==> config.mk <==
export PLATFORM = asap7
export DESIGN_NAME = audio_sample_sequencer
export DESIGN_NICKNAME = d
export VERILOG_FILES = /design/src/rtl/audio_seq_pkg.sv /design/src/rtl/sample_fifo.sv /design/src/rtl/audio_sample_sequencer.sv
export SDC_FILE = /design/constraint.sdc
export NUM_CORES = 1
export LEC_CHECK = 0
export ABC_AREA = 1
export BUFFER_PORTS_ARGS = -buffer_cell BUFx2_ASAP7_75t_R
export CORE_MARGIN = 1.2
export CORE_UTILIZATION = 61
export CORNER = WC
export CTS_BUF_LIST = BUFx4_ASAP7_75t_R BUFx8_ASAP7_75t_R
export CTS_CLUSTER_SIZE = 24
export DETAILED_ROUTE_END_ITERATION = 6
export GPL_ROUTABILITY_DRIVEN = 0
export PLACE_DENSITY = 0.88
export SLEW_MARGIN = 0
export SYNTH_ARGS = -nofsm -noshare
export SYNTH_HDL_FRONTEND = slang
export SYNTH_SLANG_ARGS = --single-unit
==> constraint.sdc <==
# times in ps, capacitances in fF
create_clock -name clk -period 930 [get_ports clk]
set_input_delay 93 -clock clk [delete_from_list [all_inputs] [get_ports clk]]
set_output_delay 93 -clock clk [all_outputs]
set_load 1 [all_outputs]
==> src/rtl/audio_seq_pkg.sv <==
// Shared types and helpers for the audio sample sequencer: FSM states,
// filter-type constants, midscale and saturating counter helpers.
package audio_seq_pkg;

  typedef enum logic [1:0] {
    IDLE,
    LOAD,
    SETTLE,
    CAPTURE
  } seq_state_t;

  localparam logic LPF = 1'b0;
  localparam logic HPF = 1'b1;

  function automatic logic [31:0] midscale(input int unsigned n);
    return 32'd1 << (n - 1);
  endfunction

  function automatic logic [15:0] sat_add16(input logic [15:0] a, input logic [1:0] inc);
    logic [16:0] sum;
    sum = {1'b0, a} + {15'd0, inc};
    return sum[16] ? 16'hFFFF : sum[15:0];
  endfunction

endpackage

==> src/rtl/sample_fifo.sv <==
// Circular output buffer between the filter capture and the PWM duty register.
// A push into a full buffer is accepted only when a pop frees a slot in the same cycle.
module sample_fifo #(
  parameter int N          = 10,
  parameter int FIFO_DEPTH = 4
) (
  input  logic                          clk,
  input  logic                          reset,
  input  logic                          push,
  input  logic                          pop,
  input  logic [N-1:0]                  din,
  output logic                          full,
  output logic                          empty,
  output logic [$clog2(FIFO_DEPTH):0]   level,
  output logic [N-1:0]                  head
);

  localparam int AW = $clog2(FIFO_DEPTH);

  logic [N-1:0]  mem [FIFO_DEPTH];
  logic [AW-1:0] wr_ptr_reg;
  logic [AW-1:0] rd_ptr_reg;
  logic [AW:0]   level_reg;
  logic          do_push;
  logic          do_pop;

  assign full    = (level_reg == (AW+1)'(FIFO_DEPTH));
  assign empty   = (level_reg == '0);
  assign do_pop  = pop & ~empty;
  assign do_push = push & (~full | pop);
  assign level   = level_reg;
  assign head    = mem[rd_ptr_reg];

  always_ff @(posedge clk) begin
    if (do_push) begin
      mem[wr_ptr_reg] <= din;
    end
  end

  // Pointers wrap naturally because the depth is a power of two.
  always_ff @(posedge clk) begin
    if (reset) begin
      wr_ptr_reg <= '0;
      rd_ptr_reg <= '0;
      level_reg  <= '0;
    end else begin
      if (do_push) wr_ptr_reg <= wr_ptr_reg + AW'(1);
      if (do_pop)  rd_ptr_reg <= rd_ptr_reg + AW'(1);
      case ({do_push, do_pop})
        2'b10:   level_reg <= level_reg + (AW+1)'(1);
        2'b01:   level_reg <= level_reg - (AW+1)'(1);
        default: level_reg <= level_reg;
      endcase
    end
  end

endmodule

==> src/rtl/audio_sample_sequencer.sv <==
// Steps one ADC sample at a time through the external IIR filter and buffers results for the PWM.
// Optional statistics counters are built only when AUDIO_SEQ_STATS_EN is defined.
module audio_sample_sequencer
  import audio_seq_pkg::*;
#(
  parameter int N          = 10,
  parameter int FIFO_DEPTH = 4,
  parameter int SETTLE     = 2,
  parameter int F_W        = 16
) (
  input  logic                          clk,
  input  logic                          reset,
  input  logic [N-1:0]                  adc_data,
  input  logic                          adc_valid,
  input  logic                          pwm_ready,
  input  logic [F_W-1:0]                cfg_f,
  input  logic                          cfg_hpf,
  input  logic                          cfg_wr,
  input  logic                          clr_status,
  output logic [N-1:0]                  x_cur,
  output logic [N-1:0]                  x_prev,
  output logic [N-1:0]                  y_prev,
  output logic [F_W-1:0]                filt_f,
  output logic                          filt_hpf,
  input  logic [N-1:0]                  filt_out,
  output logic [N-1:0]                  pwm_duty,
  output logic [$clog2(FIFO_DEPTH):0]   fifo_level,
  output logic                          busy,
  output logic                          overrun,
  output logic                          underrun,
  output logic [15:0]                   sample_cnt,
  output logic [15:0]                   overrun_cnt,
  output logic [15:0]                   underrun_cnt
);

  localparam int          CW       = (SETTLE > 1) ? $clog2(SETTLE) : 1;
  localparam logic [31:0] MID_WORD = midscale(N);
  localparam logic [N-1:0] MID     = MID_WORD[N-1:0];

  // Enum literals are package-qualified: the SETTLE parameter shadows the state name.
  seq_state_t     state_reg;
  logic [CW-1:0]  settle_cnt_reg;
  logic [N-1:0]   hold_reg;
  logic [N-1:0]   x_cur_reg, x_prev_reg, y_prev_reg, pwm_duty_reg;
  logic [F_W-1:0] filt_f_reg, pend_f_reg;
  logic           filt_hpf_reg, pend_hpf_reg, pend_valid_reg;
  logic           busy_reg, overrun_reg, underrun_reg;

  logic [1:0] async_in;
  logic [1:0] evt;
  logic       sample_evt, pop_evt;
  logic       push, fifo_full, fifo_empty, fifo_drop, busy_drop, underrun_set;
  logic [N-1:0] fifo_head;

  assign async_in = {pwm_ready, adc_valid};

  // Two synchroniser flops, one history flop, and a registered rising-edge pulse.
  for (genvar gi = 0; gi < 2; gi++) begin : g_sync
    logic [2:0] sync_reg;
    logic       evt_reg;
    always_ff @(posedge clk) begin
      if (reset) begin
        sync_reg <= '0;
        evt_reg  <= 1'b0;
      end else begin
        sync_reg <= {sync_reg[1:0], async_in[gi]};
        evt_reg  <= sync_reg[1] & ~sync_reg[2];
      end
    end
    assign evt[gi] = evt_reg;
  end

  assign sample_evt   = evt[0];
  assign pop_evt      = evt[1];
  assign push         = (state_reg == audio_seq_pkg::CAPTURE);
  assign fifo_drop    = push & fifo_full & ~pop_evt;
  assign busy_drop    = sample_evt & (state_reg != audio_seq_pkg::IDLE);
  assign underrun_set = pop_evt & fifo_empty;

  sample_fifo #(
    .N          (N),
    .FIFO_DEPTH (FIFO_DEPTH)
  ) u_fifo (
    .clk   (clk),
    .reset (reset),
    .push  (push),
    .pop   (pop_evt),
    .din   (filt_out),
    .full  (fifo_full),
    .empty (fifo_empty),
    .level (fifo_level),
    .head  (fifo_head)
  );

  always_ff @(posedge clk) begin
    if (reset) begin
      state_reg      <= audio_seq_pkg::IDLE;
      settle_cnt_reg <= '0;
      busy_reg       <= 1'b0;
      hold_reg       <= MID;
      x_cur_reg      <= MID;
      x_prev_reg     <= MID;
      y_prev_reg     <= MID;
      filt_f_reg     <= '0;
      filt_hpf_reg   <= LPF;
    end else begin
      case (state_reg)
        audio_seq_pkg::IDLE: begin
          if (sample_evt) begin
            hold_reg  <= adc_data;
            busy_reg  <= 1'b1;
            state_reg <= audio_seq_pkg::LOAD;
          end
        end
        audio_seq_pkg::LOAD: begin
          x_prev_reg <= x_cur_reg;
          x_cur_reg  <= hold_reg;
          if (pend_valid_reg) begin
            filt_f_reg   <= pend_f_reg;
            filt_hpf_reg <= pend_hpf_reg;
            // Switching filter type restarts history so the new filter does not ring on stale state.
            if (pend_hpf_reg != filt_hpf_reg) begin
              x_prev_reg <= hold_reg;
              y_prev_reg <= MID;
            end
          end
          settle_cnt_reg <= '0;
          state_reg      <= audio_seq_pkg::SETTLE;
        end
        audio_seq_pkg::SETTLE: begin
          if (settle_cnt_reg == CW'(SETTLE - 1)) begin
            state_reg <= audio_seq_pkg::CAPTURE;
          end else begin
            settle_cnt_reg <= settle_cnt_reg + CW'(1);
          end
        end
        audio_seq_pkg::CAPTURE: begin
          y_prev_reg <= filt_out;
          busy_reg   <= 1'b0;
          state_reg  <= audio_seq_pkg::IDLE;
        end
        default: state_reg <= audio_seq_pkg::IDLE;
      endcase
    end
  end

  // A write during LOAD lands after LOAD has consumed the old pending value.
  always_ff @(posedge clk) begin
    if (reset) begin
      pend_valid_reg <= 1'b0;
      pend_f_reg     <= '0;
      pend_hpf_reg   <= LPF;
    end else if (cfg_wr) begin
      pend_valid_reg <= 1'b1;
      pend_f_reg     <= cfg_f;
      pend_hpf_reg   <= cfg_hpf;
    end else if (state_reg == audio_seq_pkg::LOAD) begin
      pend_valid_reg <= 1'b0;
    end
  end

  always_ff @(posedge clk) begin
    if (reset) begin
      pwm_duty_reg <= MID;
      overrun_reg  <= 1'b0;
      underrun_reg <= 1'b0;
    end else begin
      if (pop_evt && !fifo_empty) pwm_duty_reg <= fifo_head;
      overrun_reg  <= busy_drop | fifo_drop | (overrun_reg & ~clr_status);
      underrun_reg <= underrun_set | (underrun_reg & ~clr_status);
    end
  end

`ifdef AUDIO_SEQ_STATS_EN
  logic [15:0] sample_cnt_reg, overrun_cnt_reg, underrun_cnt_reg;
  logic [1:0]  drop_inc;

  assign drop_inc = {1'b0, busy_drop} + {1'b0, fifo_drop};

  always_ff @(posedge clk) begin
    if (reset || clr_status) begin
      sample_cnt_reg   <= '0;
      overrun_cnt_reg  <= '0;
      underrun_cnt_reg <= '0;
    end else begin
      sample_cnt_reg   <= sat_add16(sample_cnt_reg, {1'b0, push});
      overrun_cnt_reg  <= sat_add16(overrun_cnt_reg, drop_inc);
      underrun_cnt_reg <= sat_add16(underrun_cnt_reg, {1'b0, underrun_set});
    end
  end

  assign sample_cnt   = sample_cnt_reg;
  assign overrun_cnt  = overrun_cnt_reg;
  assign underrun_cnt = underrun_cnt_reg;
`else
  assign sample_cnt   = '0;
  assign overrun_cnt  = '0;
  assign underrun_cnt = '0;
`endif

  assign x_cur    = x_cur_reg;
  assign x_prev   = x_prev_reg;
  assign y_prev   = y_prev_reg;
  assign filt_f   = filt_f_reg;
  assign filt_hpf = filt_hpf_reg;
  assign pwm_duty = pwm_duty_reg;
  assign busy     = busy_reg;
  assign overrun  = overrun_reg;
  assign underrun = underrun_reg;

endmodule
==> asap7_excerpts/config.mk <==
# Excerpt of asap7/config.mk
# A value set with ?= is a default, which the design's own settings replace.
export DONT_USE_CELLS          = *x1p*_ASAP7* *xp*_ASAP7*
export DONT_USE_CELLS          += SDF* ICG*
export PLACE_DENSITY ?= 0.60
export MIN_ROUTING_LAYER       ?= M2
export MIN_CLK_ROUTING_LAYER   ?= M4
export MAX_ROUTING_LAYER       ?= M7
==> asap7_excerpts/tech.lef <==
# Excerpt of asap7/lef/asap7_tech_1x_201209.lef
LAYER M2
  TYPE ROUTING ;
  DIRECTION HORIZONTAL ;
  WIDTH 0.018 ;
  PITCH 0.045 0.036 ;
END M2
LAYER M3
  TYPE ROUTING ;
  DIRECTION VERTICAL ;
  PITCH 0.036 ;
  WIDTH 0.018 ;
END M3
LAYER M4
  TYPE ROUTING ;
  DIRECTION HORIZONTAL ;
  PITCH 0.048 ;
  WIDTH 0.024 ;
END M4
LAYER M5
  TYPE ROUTING ;
  DIRECTION VERTICAL ;
  PITCH 0.048 ;
  WIDTH 0.024 ;
END M5
LAYER M6
  TYPE ROUTING ;
  DIRECTION HORIZONTAL ;
  PITCH 0.064 ;
  WIDTH 0.032 ;
END M6
LAYER M7
  TYPE ROUTING ;
  DIRECTION VERTICAL ;
  PITCH 0.064 ;
  WIDTH 0.032 ;
  TYPE ROUTING ;
  DIRECTION VERTICAL ;
END M7
# Excerpt of asap7/lef/asap7sc7p5t_28_R_1x_220121a.lef
SITE asap7sc7p5t
  CLASS CORE ;
  SIZE 0.054 BY 0.270 ;
END asap7sc7p5t
==> asap7_excerpts/setRC.tcl <==
# Excerpt of asap7/setRC.tcl
# Resistance in kohm and capacitance in fF, per um of wire. Final timing uses extracted values instead.
set_layer_rc -layer M2 -resistance 4.62311E-02 -capacitance 1.84542E-01
set_layer_rc -layer M3 -resistance 3.63251E-02 -capacitance 1.53955E-01
set_layer_rc -layer M4 -resistance 2.03083E-02 -capacitance 1.89434E-01
set_layer_rc -layer M5 -resistance 1.93005E-02 -capacitance 1.71593E-01
set_layer_rc -layer M6 -resistance 1.18619E-02 -capacitance 1.76146E-01
set_layer_rc -layer M7 -resistance 1.25311E-02 -capacitance 1.47030E-01
set_wire_rc -signal -resistance 3.23151E-02 -capacitance 1.73323E-01
set_wire_rc -clock -resistance 5.13971E-02 -capacitance 1.44549E-01
==> asap7_excerpts/cells.lib <==
/* An excerpt, not the whole library; the values are those that the flow read. It holds, for a
   selection of cell families, the type with the most total area after synthesis of run 1. It also
   covers part of the worst setup path after synthesis of run 1. Some of that path's arcs have their
   delay table, in full. Of an arc's conditions, only those that set its delay on the path are kept.
   Units and nominal conditions, the same in each file, are given once. Everything else is left out.
   */
/* asap7/lib/NLDM/asap7sc7p5t_AO_RVT_SS_nldm_211120.lib.gz */
library (asap7sc7p5t_AO_RVT_SS_nldm_211120) {
  delay_model : table_lookup;
  capacitive_load_unit (1,ff);
  leakage_power_unit : "1pW";
  time_unit : "1ps";
  voltage_unit : "1V";
  nom_temperature : 100;
  nom_voltage : 0.63;
  operating_conditions (PVT_0P63V_100C) {
    process : 1;
    temperature : 100;
    voltage : 0.63;
  }
  lu_table_template (delay_template_7x7_x1) {
    variable_1 : input_net_transition;
    variable_2 : total_output_net_capacitance;
  }
  cell (AO21x1_ASAP7_75t_R) {
    area : 0.08748;
    leakage_power () {
      value : 1595.57;
    }
    pin (Y) {
      direction : output;
      function : "(A1 * A2) + (B)";
      max_capacitance : 46.08;
    }
    pin (A1) {
      direction : input;
      capacitance : 0.514506;
      rise_capacitance : 0.514506;
      fall_capacitance : 0.50706;
    }
    pin (A2) {
      direction : input;
      capacitance : 0.528252;
      rise_capacitance : 0.528014;
      fall_capacitance : 0.528252;
    }
    pin (B) {
      direction : input;
      capacitance : 0.529141;
      rise_capacitance : 0.525341;
      fall_capacitance : 0.529141;
    }
  }
  cell (AO21x2_ASAP7_75t_R) {
    area : 0.10206;
    pin (Y) {
      direction : output;
      function : "(A1 * A2) + (B)";
      max_capacitance : 92.16;
      timing () {
        related_pin : "B";
        timing_sense : positive_unate;
        timing_type : combinational;
        when : "(!A1 * A2)";
        cell_rise (delay_template_7x7_x1) {
          index_1 ("5, 10, 20, 40, 80, 160, 320");
          index_2 ("1.44, 2.88, 5.76, 11.52, 23.04, 46.08, 92.16");
          values ( \
            "22.1918, 27.3728, 36.9322, 55.5655, 92.5565, 166.349, 313.865", \
            "24.0494, 29.1886, 38.7344, 57.4128, 94.4022, 168.219, 315.714", \
            "27.6767, 32.8423, 42.4477, 61.111, 98.126, 171.934, 319.459", \
            "34.3185, 39.5038, 49.1006, 67.7856, 104.816, 178.659, 326.168", \
            "43.6878, 49.0631, 58.7324, 77.4608, 114.496, 188.282, 335.818", \
            "56.7503, 62.4705, 72.2913, 90.956, 128.126, 201.948, 349.334", \
            "74.1093, 80.5104, 90.7741, 109.527, 146.493, 220.4, 368.491" \
          );
        }
      }
    }
    pin (A1) {
      direction : input;
      capacitance : 0.514953;
      rise_capacitance : 0.514953;
      fall_capacitance : 0.508024;
    }
    pin (A2) {
      direction : input;
      capacitance : 0.529686;
      rise_capacitance : 0.529686;
      fall_capacitance : 0.529582;
    }
    pin (B) {
      direction : input;
      capacitance : 0.530288;
      rise_capacitance : 0.526534;
      fall_capacitance : 0.530288;
    }
  }
}
/* asap7/lib/NLDM/asap7sc7p5t_INVBUF_RVT_SS_nldm_220122.lib.gz */
library (asap7sc7p5t_INVBUF_RVT_SS_nldm_211120) {
  lu_table_template (delay_template_7x7_x1) {
    variable_1 : input_net_transition;
    variable_2 : total_output_net_capacitance;
  }
  cell (INVx4_ASAP7_75t_R) {
    area : 0.08748;
    pin (Y) {
      direction : output;
      function : "!A";
      max_capacitance : 184.32;
      timing () {
        related_pin : "A";
        timing_sense : negative_unate;
        timing_type : combinational;
        cell_fall (delay_template_7x7_x1) {
          index_1 ("5, 10, 20, 40, 80, 160, 320");
          index_2 ("2.88, 5.76, 11.52, 23.04, 46.08, 92.16, 184.32");
          values ( \
            "7.70976, 11.2413, 18.2451, 32.2159, 60.1782, 116.112, 227.898", \
            "9.56496, 13.1347, 20.1504, 34.0861, 62.0793, 117.882, 229.699", \
            "12.7485, 16.8706, 24.0388, 38.1007, 66.0984, 121.776, 233.512", \
            "17.1784, 22.9865, 31.6428, 45.6489, 73.6816, 129.7, 241.129", \
            "23.169, 31.2518, 43.417, 60.9618, 89.1489, 144.35, 255.389", \
            "31.1597, 42.3885, 59.3723, 84.2743, 119.596, 175.844, 287.706", \
            "41.7039, 57.6585, 81.3109, 115.935, 165.69, 236.954, 350.07" \
          );
        }
      }
    }
    pin (A) {
      direction : input;
      capacitance : 2.17094;
      rise_capacitance : 2.17094;
      fall_capacitance : 2.16903;
    }
  }
}
/* asap7/lib/NLDM/asap7sc7p5t_OA_RVT_SS_nldm_211120.lib.gz */
library (asap7sc7p5t_OA_RVT_SS_nldm_211120) {
  cell (OA21x2_ASAP7_75t_R) {
    area : 0.10206;
    leakage_power () {
      value : 2495.68;
    }
    pin (Y) {
      direction : output;
      function : "(A1 * B) + (A2 * B)";
      max_capacitance : 92.16;
    }
    pin (A1) {
      direction : input;
      capacitance : 0.513005;
      rise_capacitance : 0.508331;
      fall_capacitance : 0.513005;
    }
    pin (A2) {
      direction : input;
      capacitance : 0.542924;
      rise_capacitance : 0.542924;
      fall_capacitance : 0.542145;
    }
    pin (B) {
      direction : input;
      capacitance : 0.531608;
      rise_capacitance : 0.531608;
      fall_capacitance : 0.525547;
    }
  }
}
/* asap7/lib/NLDM/asap7sc7p5t_SEQ_RVT_SS_nldm_220123.lib */
library (asap7sc7p5t_SEQ_RVT_SS_nldm_220123) {
  cell (DFFHQNx1_ASAP7_75t_R) {
    area : 0.2916;
    leakage_power () {
      value : 3148.24;
    }
    pin (QN) {
      direction : output;
      function : "IQN";
      max_capacitance : 46.08;
    }
    pin (CLK) {
      direction : input;
      capacitance : 0.446638;
      rise_capacitance : 0.446567;
      fall_capacitance : 0.446638;
    }
    pin (D) {
      direction : input;
      capacitance : 0.524726;
      rise_capacitance : 0.524726;
      fall_capacitance : 0.518657;
    }
    ff (IQN,IQNN) {
      clocked_on : "CLK";
      next_state : "!D";
    }
  }
}
/* asap7/lib/NLDM/asap7sc7p5t_SIMPLE_RVT_SS_nldm_211120.lib.gz */
library (asap7sc7p5t_SIMPLE_RVT_SS_nldm_211120) {
  lu_table_template (delay_template_7x7_x1) {
    variable_1 : input_net_transition;
    variable_2 : total_output_net_capacitance;
  }
  cell (NOR2x1_ASAP7_75t_R) {
    area : 0.08748;
    pin (Y) {
      direction : output;
      function : "(!A * !B)";
      max_capacitance : 46.08;
      timing () {
        related_pin : "B";
        timing_sense : negative_unate;
        timing_type : combinational;
        cell_rise (delay_template_7x7_x1) {
          index_1 ("5, 10, 20, 40, 80, 160, 320");
          index_2 ("0.72, 1.44, 2.88, 5.76, 11.52, 23.04, 46.08");
          values ( \
            "12.1889, 16.9342, 26.1668, 44.5129, 81.1016, 154.208, 300.317", \
            "13.4956, 18.2622, 27.5688, 45.9378, 82.7083, 155.675, 301.895", \
            "16.5138, 21.2471, 30.6211, 48.9933, 85.4895, 158.619, 304.702", \
            "20.4932, 26.8619, 36.9603, 55.316, 91.9271, 164.929, 310.919", \
            "25.4163, 33.7926, 47.462, 68.3238, 104.858, 177.894, 323.032", \
            "30.898, 42.3245, 60.5409, 88.2329, 130.883, 203.894, 349.498", \
            "36.5327, 51.5052, 75.9461, 112.316, 169.817, 256.109, 400.973" \
          );
        }
      }
    }
    pin (A) {
      direction : input;
      capacitance : 0.940205;
      rise_capacitance : 0.913092;
      fall_capacitance : 0.940205;
    }
    pin (B) {
      direction : input;
      capacitance : 0.955654;
      rise_capacitance : 0.955654;
      fall_capacitance : 0.953931;
    }
  }
}
# --- Cells and area after synthesis of run 1, for the excerpt's cell types ---
synth_cell_usage:
  columns: ["cell_type", "n", "area_um2"]
  rows:
  - ["DFFHQNx1", 146, 42.574]
  - ["OA21x2", 102, 10.410]
  - ["AO21x1", 81, 7.086]
  - ["NOR2x1", 33, 2.887]
  - ["AO21x2", 9, 0.919]
  - ["INVx4", 1, 0.087]
  - ["other types (26)", 385, 30.399]
  - ["total", 757, 94.362]

# --- Worst setup path after synthesis of run 1, arc by arc ---
# Ideal clock, no wire load.
synth_launch:
  kind: "register to register"
  launch_clock_arrival_ps: 0.0
synth_path_arcs:
  columns: ["cell_type", "arc", "edge_in_out", "in_slew_ps", "load_fF", "arc_delay_ps"]
  rows:
  - ["DFFHQNx1", "CLK->QN", "rise->fall", 0.0, 4.62, 100.0]
  - ["INVx5", "A->Y", "fall->rise", 71.1, 4.96, 27.6]
  - ["NAND2x2", "B->Y", "rise->fall", 33.4, 0.87, 14.7]
  - ["OAI21x1", "A2->Y", "fall->rise", 16.5, 4.98, 45.2]
  - ["INVx4", "A->Y", "rise->fall", 84.8, 2.84, 23.5]
  - ["NAND2x2", "B->Y", "fall->rise", 25.6, 2.99, 24.8]
  - ["NOR2x2", "B->Y", "rise->fall", 36.0, 4.08, 28.0]
  - ["BUFx12f", "A->Y", "fall->fall", 38.0, 9.11, 37.3]
  - ["NOR2x1", "B->Y", "fall->rise", 16.4, 0.53, 14.1]
  - ["AO21x2", "B->Y", "rise->rise", 19.8, 0.52, 24.3]
synth_path_end:
  arrival_time_ps: 339.6
  required_ps: 901.9
  slack_ps: 562.3

==> results of run 1 <==
-- layout make-up --
type | instances | share of cell area (%)
Tap cell | 90 | 2.57
Multi-Input combinational cell | 384 | 36.7
Timing Repair Buffer | 107 | 7.63
Clock inverter | 5 | 0.342
Tie cell | 48 | 2.05
Clock buffer | 25 | 3.85
Sequential cell | 146 | 41.7
Inverter | 118 | 5.21
-- power groups by stage --
stage               registers [µW]  logic (µW)  clock network, µW
floorplan                      156        16.9                  0
global placement               157        17.4                  0
detailed placement             157        17.7                  0
CTS                            152        17.8                115
global route                   152        19.0                119
finish                         152        18.0                114
-- through the flow --
stage | cells | setup slack, ps
2_1_floorplan | 804 | 562
3_3_place_gp | 893 | 398
3_5_place_dp | 893 | 378
4_1_cts | 923 | 376
5_1_grt | 923 | 349
6_report | 923 | 374
-- kinds of logic (layout without fill, tap and decap cells) --
logic type / Yosys count / in the layout / share of synthesized area [%]
XOR/XNOR: 1 / 1 / 0.170
other: 1 / 48 / 0.0464
buffers and inverters: 226 / 255 / 15.1
AO/OA/AOI/OAI: 241 / 241 / 25.8
AND/OR/NAND/NOR: 142 / 142 / 13.8
flip-flops: 146 / 146 / 45.1
-- per-layer routing --
layer  wire (µm)  vias to the layer above
M7             0                        -
M6             0                        0
M5            66                        2
M4           167                       95
M3           784                      341
M2           656                     3179
M1             -                     2421
-- cells in the mapped netlist --
library cell  number
OA21x2           102
OAI21x1           15
AOI21x1            3
INVx1            114
TIELOx1            1
BUFx4f             2
AO32x1             1
AO22x1            10
OA211x2           17
BUFx2             83
INVx2              1
AND3x1             4
AO21x1            81
INVx4              1
BUFx6f             5
AOI22x1            2
OA22x2             1
NAND2x1           55
AND4x1             2
OR3x1              4
INVx3              1
NOR2x2             4
NAND2x2            3
BUFx3             16
DFFHQNx1         146
XOR2x2             1
NOR2x1            33
AND3x4             1
INVx5              1
AND2x2            36
BUFx12f            2
AO21x2             9
-- worst register-to-register path: cells and delay by family (launching register included) --
kind,cells,stage delay [ps]
flops,1,166
simple gates,2,234
compound gates,2,134
-- path summary, 6_finish.rpt --
check,from,end,slack (ps)
min reg2reg,g_sync[1].sync_reg[1],g_sync[1].sync_reg[2],71
min,adc_valid,g_sync[0].sync_reg[0],10
max,state_reg[0],u_fifo.mem[1][5],374
max reg2reg,state_reg[0],u_fifo.mem[1][5],374
==> metrics.txt, run 1 <==
outcome finished, final reports clean; most frequent cells in the layout 146 x DFFHQNx1, 113 x INVx1, 107 x BUFx2; vias per inst 6.54; post-cts repair resize count 0; fmax 1800 MHz; commonest non-fill, non-tap cell in the layout DFFHQNx1; area of the multi-input gates 37.5 µm²; WL final 1680 µm; first-pass GRT wire length 2750 µm; DP HPWL 1240 µm; Area Overhead vs Synth 8.31%; Warnings, synthesis 1; CP max FO 20; Critical Path End Type flip-flop; Slowest Stage Delay on Critical Path 166 ps; clock buffer depth 2; fin util 68.0%; total congestion overflow 0; switching fraction of total power 21.1%; Slowest cell on crit path DFFHQNx1; Die Width 14.8 µm; Fill cells 807; critical path depth in cells 4; Hold Violations, Final 0; fraction of layout cells with a size suffix above 1 37.9%; WHS Path Cells 2; CTS sink cnt 146; Die Area 220 µm²; pin count of the biggest net entering global routing 42; sequential share of power 53.5%; Root Driver BUFx4; I/O Pins 154; M4 Use GR 4.30%; cell count after synthesis 757; vias post-DR 6,038; R2R depth 4; P_int 222 µW; Tcrit/Tclk final 59.8%; RSZ-0062 raised after global routing false; WP data required 1022 ps; chip height 14.8 µm; clock network power share 40.2%; H-tree Lvls 4; Starting Density 62.8%; setup TNS 0 ps; Post-CTS Setup Inserts 0; Rel. slew slack 19.2%; post-synth cell types 32; Max Cap Viol 0; ant diodes 0; antenna violation net count after detailed routing 0; Hold Crit Class in -> reg; M2 usage 20.4%; Setup Skew 7.46 ps; syn_area_per_cell 0.125 µm²; Top delay family on crit path simple AND/OR/NAND/NOR gates; CTS tree done; Register Area 42.6 µm²; Worst-path clk slew 24 ps; worst skew pair latency 115 ps; Leak 1.45 µW; Hold Buf Count CTS 0; largest cells by area after synthesis DFFHQNx1 45%, OA21x2 11%, AO21x1 7.5%; nets@finish 865; Final Power 284 µW; register area share after synthesis 45.1%; fin area 102 µm²; M3 Usage GRT 17.9%; wire per inst 1.81 µm; vias in the first global route 5,876; CTS Buf Count 17; GR peak layer M2; leading area contributor after synthesis DFFHQNx1; worst-path cell chain NOR2x2, OAI21x1, OR3x1, OA21x2; Slew Viols, Final 0; worst path arrival time 648 ps; drt drc 0; Power Dens Cells 2780 nW/µm²; GRT Total Usage 9.33%; Peak VDD IR 1.08 mV; Final setup viols 0; Psw 59.9 µW; Buf+Inv Stages, Crit Path 0; 1st-pass router iterations 3; Comb power frac 6.3%; DR iter-0 viols 144; min Tclk post-route 556 ps; synthesized flop and latch total 146; core footprint 150 µm²; Slew @ Worst Pin 259 ps; max reg flops 40; Worst setup SP type flip-flop; share of the synthesized area in the top cell type 45.1%; Site Rows 45; Placed Area 97.9 µm²; final hold slack 9.74 ps; Setup CP Type reg -> reg; Port Buffers 105; Post-Synthesis Cell Area 94.4 µm²
Note: power is estimated with default switching activity, not from simulation.
==> run 2: changes to the inputs <==
- CORE_UTILIZATION: 61 -> 57
- PLACE_DENSITY: 0.88 -> 0.83
- clock period: 930 -> 570 ps (I/O delays scaled with it)
==> run 2 against run 1 <==
Net effect:
- first-iteration DRC count down 13%
- critical endpoint is now u_fifo.mem[1][2]
- die area up 5.9%
- count of clock-buffer cells in the layout down 7
- largest power group unchanged
- final cell count up 8.3%
- cell area up 5.9%
==> metrics.txt, run 2 (synthesis results as in run 1) <==
nets@finish 936; Starting Density 58.1%; Worst-path clk slew 26 ps; final cell count without fillers 1,000; vias in the first global route 5,939; Setup CP Type reg -> reg; hold path start adc_data[7]; WP data required 663 ps; Setup Skew 8.20 ps; H-tree Lvls 4; Peak VDD IR 1.79 mV; CTS Buf Count 17; fraction of layout cells with a size suffix above 1 42.9%; DR iter-0 viols 126; most frequent cells in the layout 177 x BUFx2, 146 x DFFHQNx1, 113 x INVx1; Slowest Stage Delay on Critical Path 142 ps; Area Overhead vs Synth 14.7%; Critical Path End Type flip-flop; r2r endpoint u_fifo.mem[1][2]; worst-path cell chain NAND2x1, OAI21x1, OR3x1, BUFx2, OA21x2; fmax 2050 MHz; Max Cap Viol 0; Hold Crit Class in -> reg; Site Rows 47; Leak 1.52 µW; Final Power 469 µW; Port Buffers 105; Worst setup SP type flip-flop; antenna violation net count after detailed routing 0; Fill cells 777; Register Area 42.6 µm²; Hold Violations, Final 0; clock buffer depth 2; commonest non-fill, non-tap cell in the layout BUFx2; post-cts repair resize count 0; first-pass GRT wire length 2710 µm; max reg flops 40; R2R depth 5; Slew @ Worst Pin 259 ps; Final setup viols 0; Slew Viols, Final 0; Die Width 15.3 µm; Root Driver BUFx4; ant diodes 0; Hold EP hold_reg[7]; outcome finished, final reports clean; pin count of the biggest net entering global routing 54; chip height 15.3 µm; GRT Total Usage 8.90%; Slowest cell on crit path OR3x1; I/O Pins 154; FF-to-FF setup slack 83 ps; total congestion overflow 0; Tcrit/Tclk final 85.4%; worst skew pair latency 115 ps; DP HPWL 1200 µm; CTS sink cnt 146; Post-CTS Setup Inserts 0; CTS tree done; wire per inst 1.70 µm; Die Area 233 µm²; Power Dens Cells 4340 nW/µm²; WL final 1700 µm; drt drc 0; core footprint 162 µm²; WHS Path Cells 3; setup TNS 0 ps; 1st-pass router iterations 5; worst path arrival time 580 ps; vias post-DR 6,315; RR Startpoint u_fifo.level[1]; Rel. slew slack 19.0%; RSZ-0062 raised after global routing false; min Tclk post-route 487 ps; post-placement cell count 903; area of the multi-input gates 37.5 µm²; CP max FO 19; final hold slack 7.24 ps; vias per inst 6.32
## run 2: cell count changes in the layout (fill, tap and decap cells not counted), sizes merged
| cell | before | now |
|---|---|---|
| BUF | 132 | 196 |
| CKINVDC | 0 | 3 |
| INV | 123 | 129 |
## run 2: worst max-delay path, delay by kind of cell (launching register included)
kind	cells	cell delay (ps)
and+or+nand+nor	2	187
DFF	1	104
AOI/OAI and AO/OA	2	97
buffers and inverters	1	72
## run 2: layout make-up
cell class              instances  area share (%)
multi-input cells             384            34.6
clock inverters                14            1.76
repair buffers                178            12.0
well taps                      94            2.53
inverters                     118            4.92
tie cells                      48            1.94
clock buffers                  18            2.84
flip-flops and latches        146            39.3
## run 2: worst max-delay path by stage
stage                  endpoint  cells after the start       startpoint  slack [ps]
2_1_floorplan  u_fifo.mem[3][0]                      9  u_fifo.level[2]         202
3_3_place_gp   u_fifo.mem[1][2]                      5  u_fifo.level[1]         105
3_5_place_dp   u_fifo.mem[1][2]                      5  u_fifo.level[1]          93
4_1_cts        u_fifo.mem[1][2]                      5  u_fifo.level[1]          89
5_1_grt        u_fifo.mem[1][2]                      5  u_fifo.level[1]          70
6_report       u_fifo.mem[1][2]                      5  u_fifo.level[1]          83
## run 2: where the power goes
group	internal (µW)	switching [µW]	leakage, µW
Sequential	244	1.97	0.379
Clock	92.0	95.5	0.0782
Combinational	17.5	16.4	1.06
## run 2: stage by stage
stage                     utilization (%)  cell area, µm²  worst slack (ps)
after floorplan                         -            96.4               202
after global placement               60.7            98.5               105
after detailed placement             60.7            98.5              93.3
after CTS                            65.7             107              89.4
after global routing                 66.6             108              70.3
final                                66.6             108              83.0
## run 2: repair_timing
item,4_1_cts,5_1_grt
hold buffers,44,21
hold endpoints to repair,69,21
endpoints found under the setup margin,0,0
## run 2: layer usage
metal  track usage, %  wire, µm
M4               3.80       197
M2               19.8       643
M7                  0         0
M3               16.7       779
M6                  0         0
M5               3.48        79
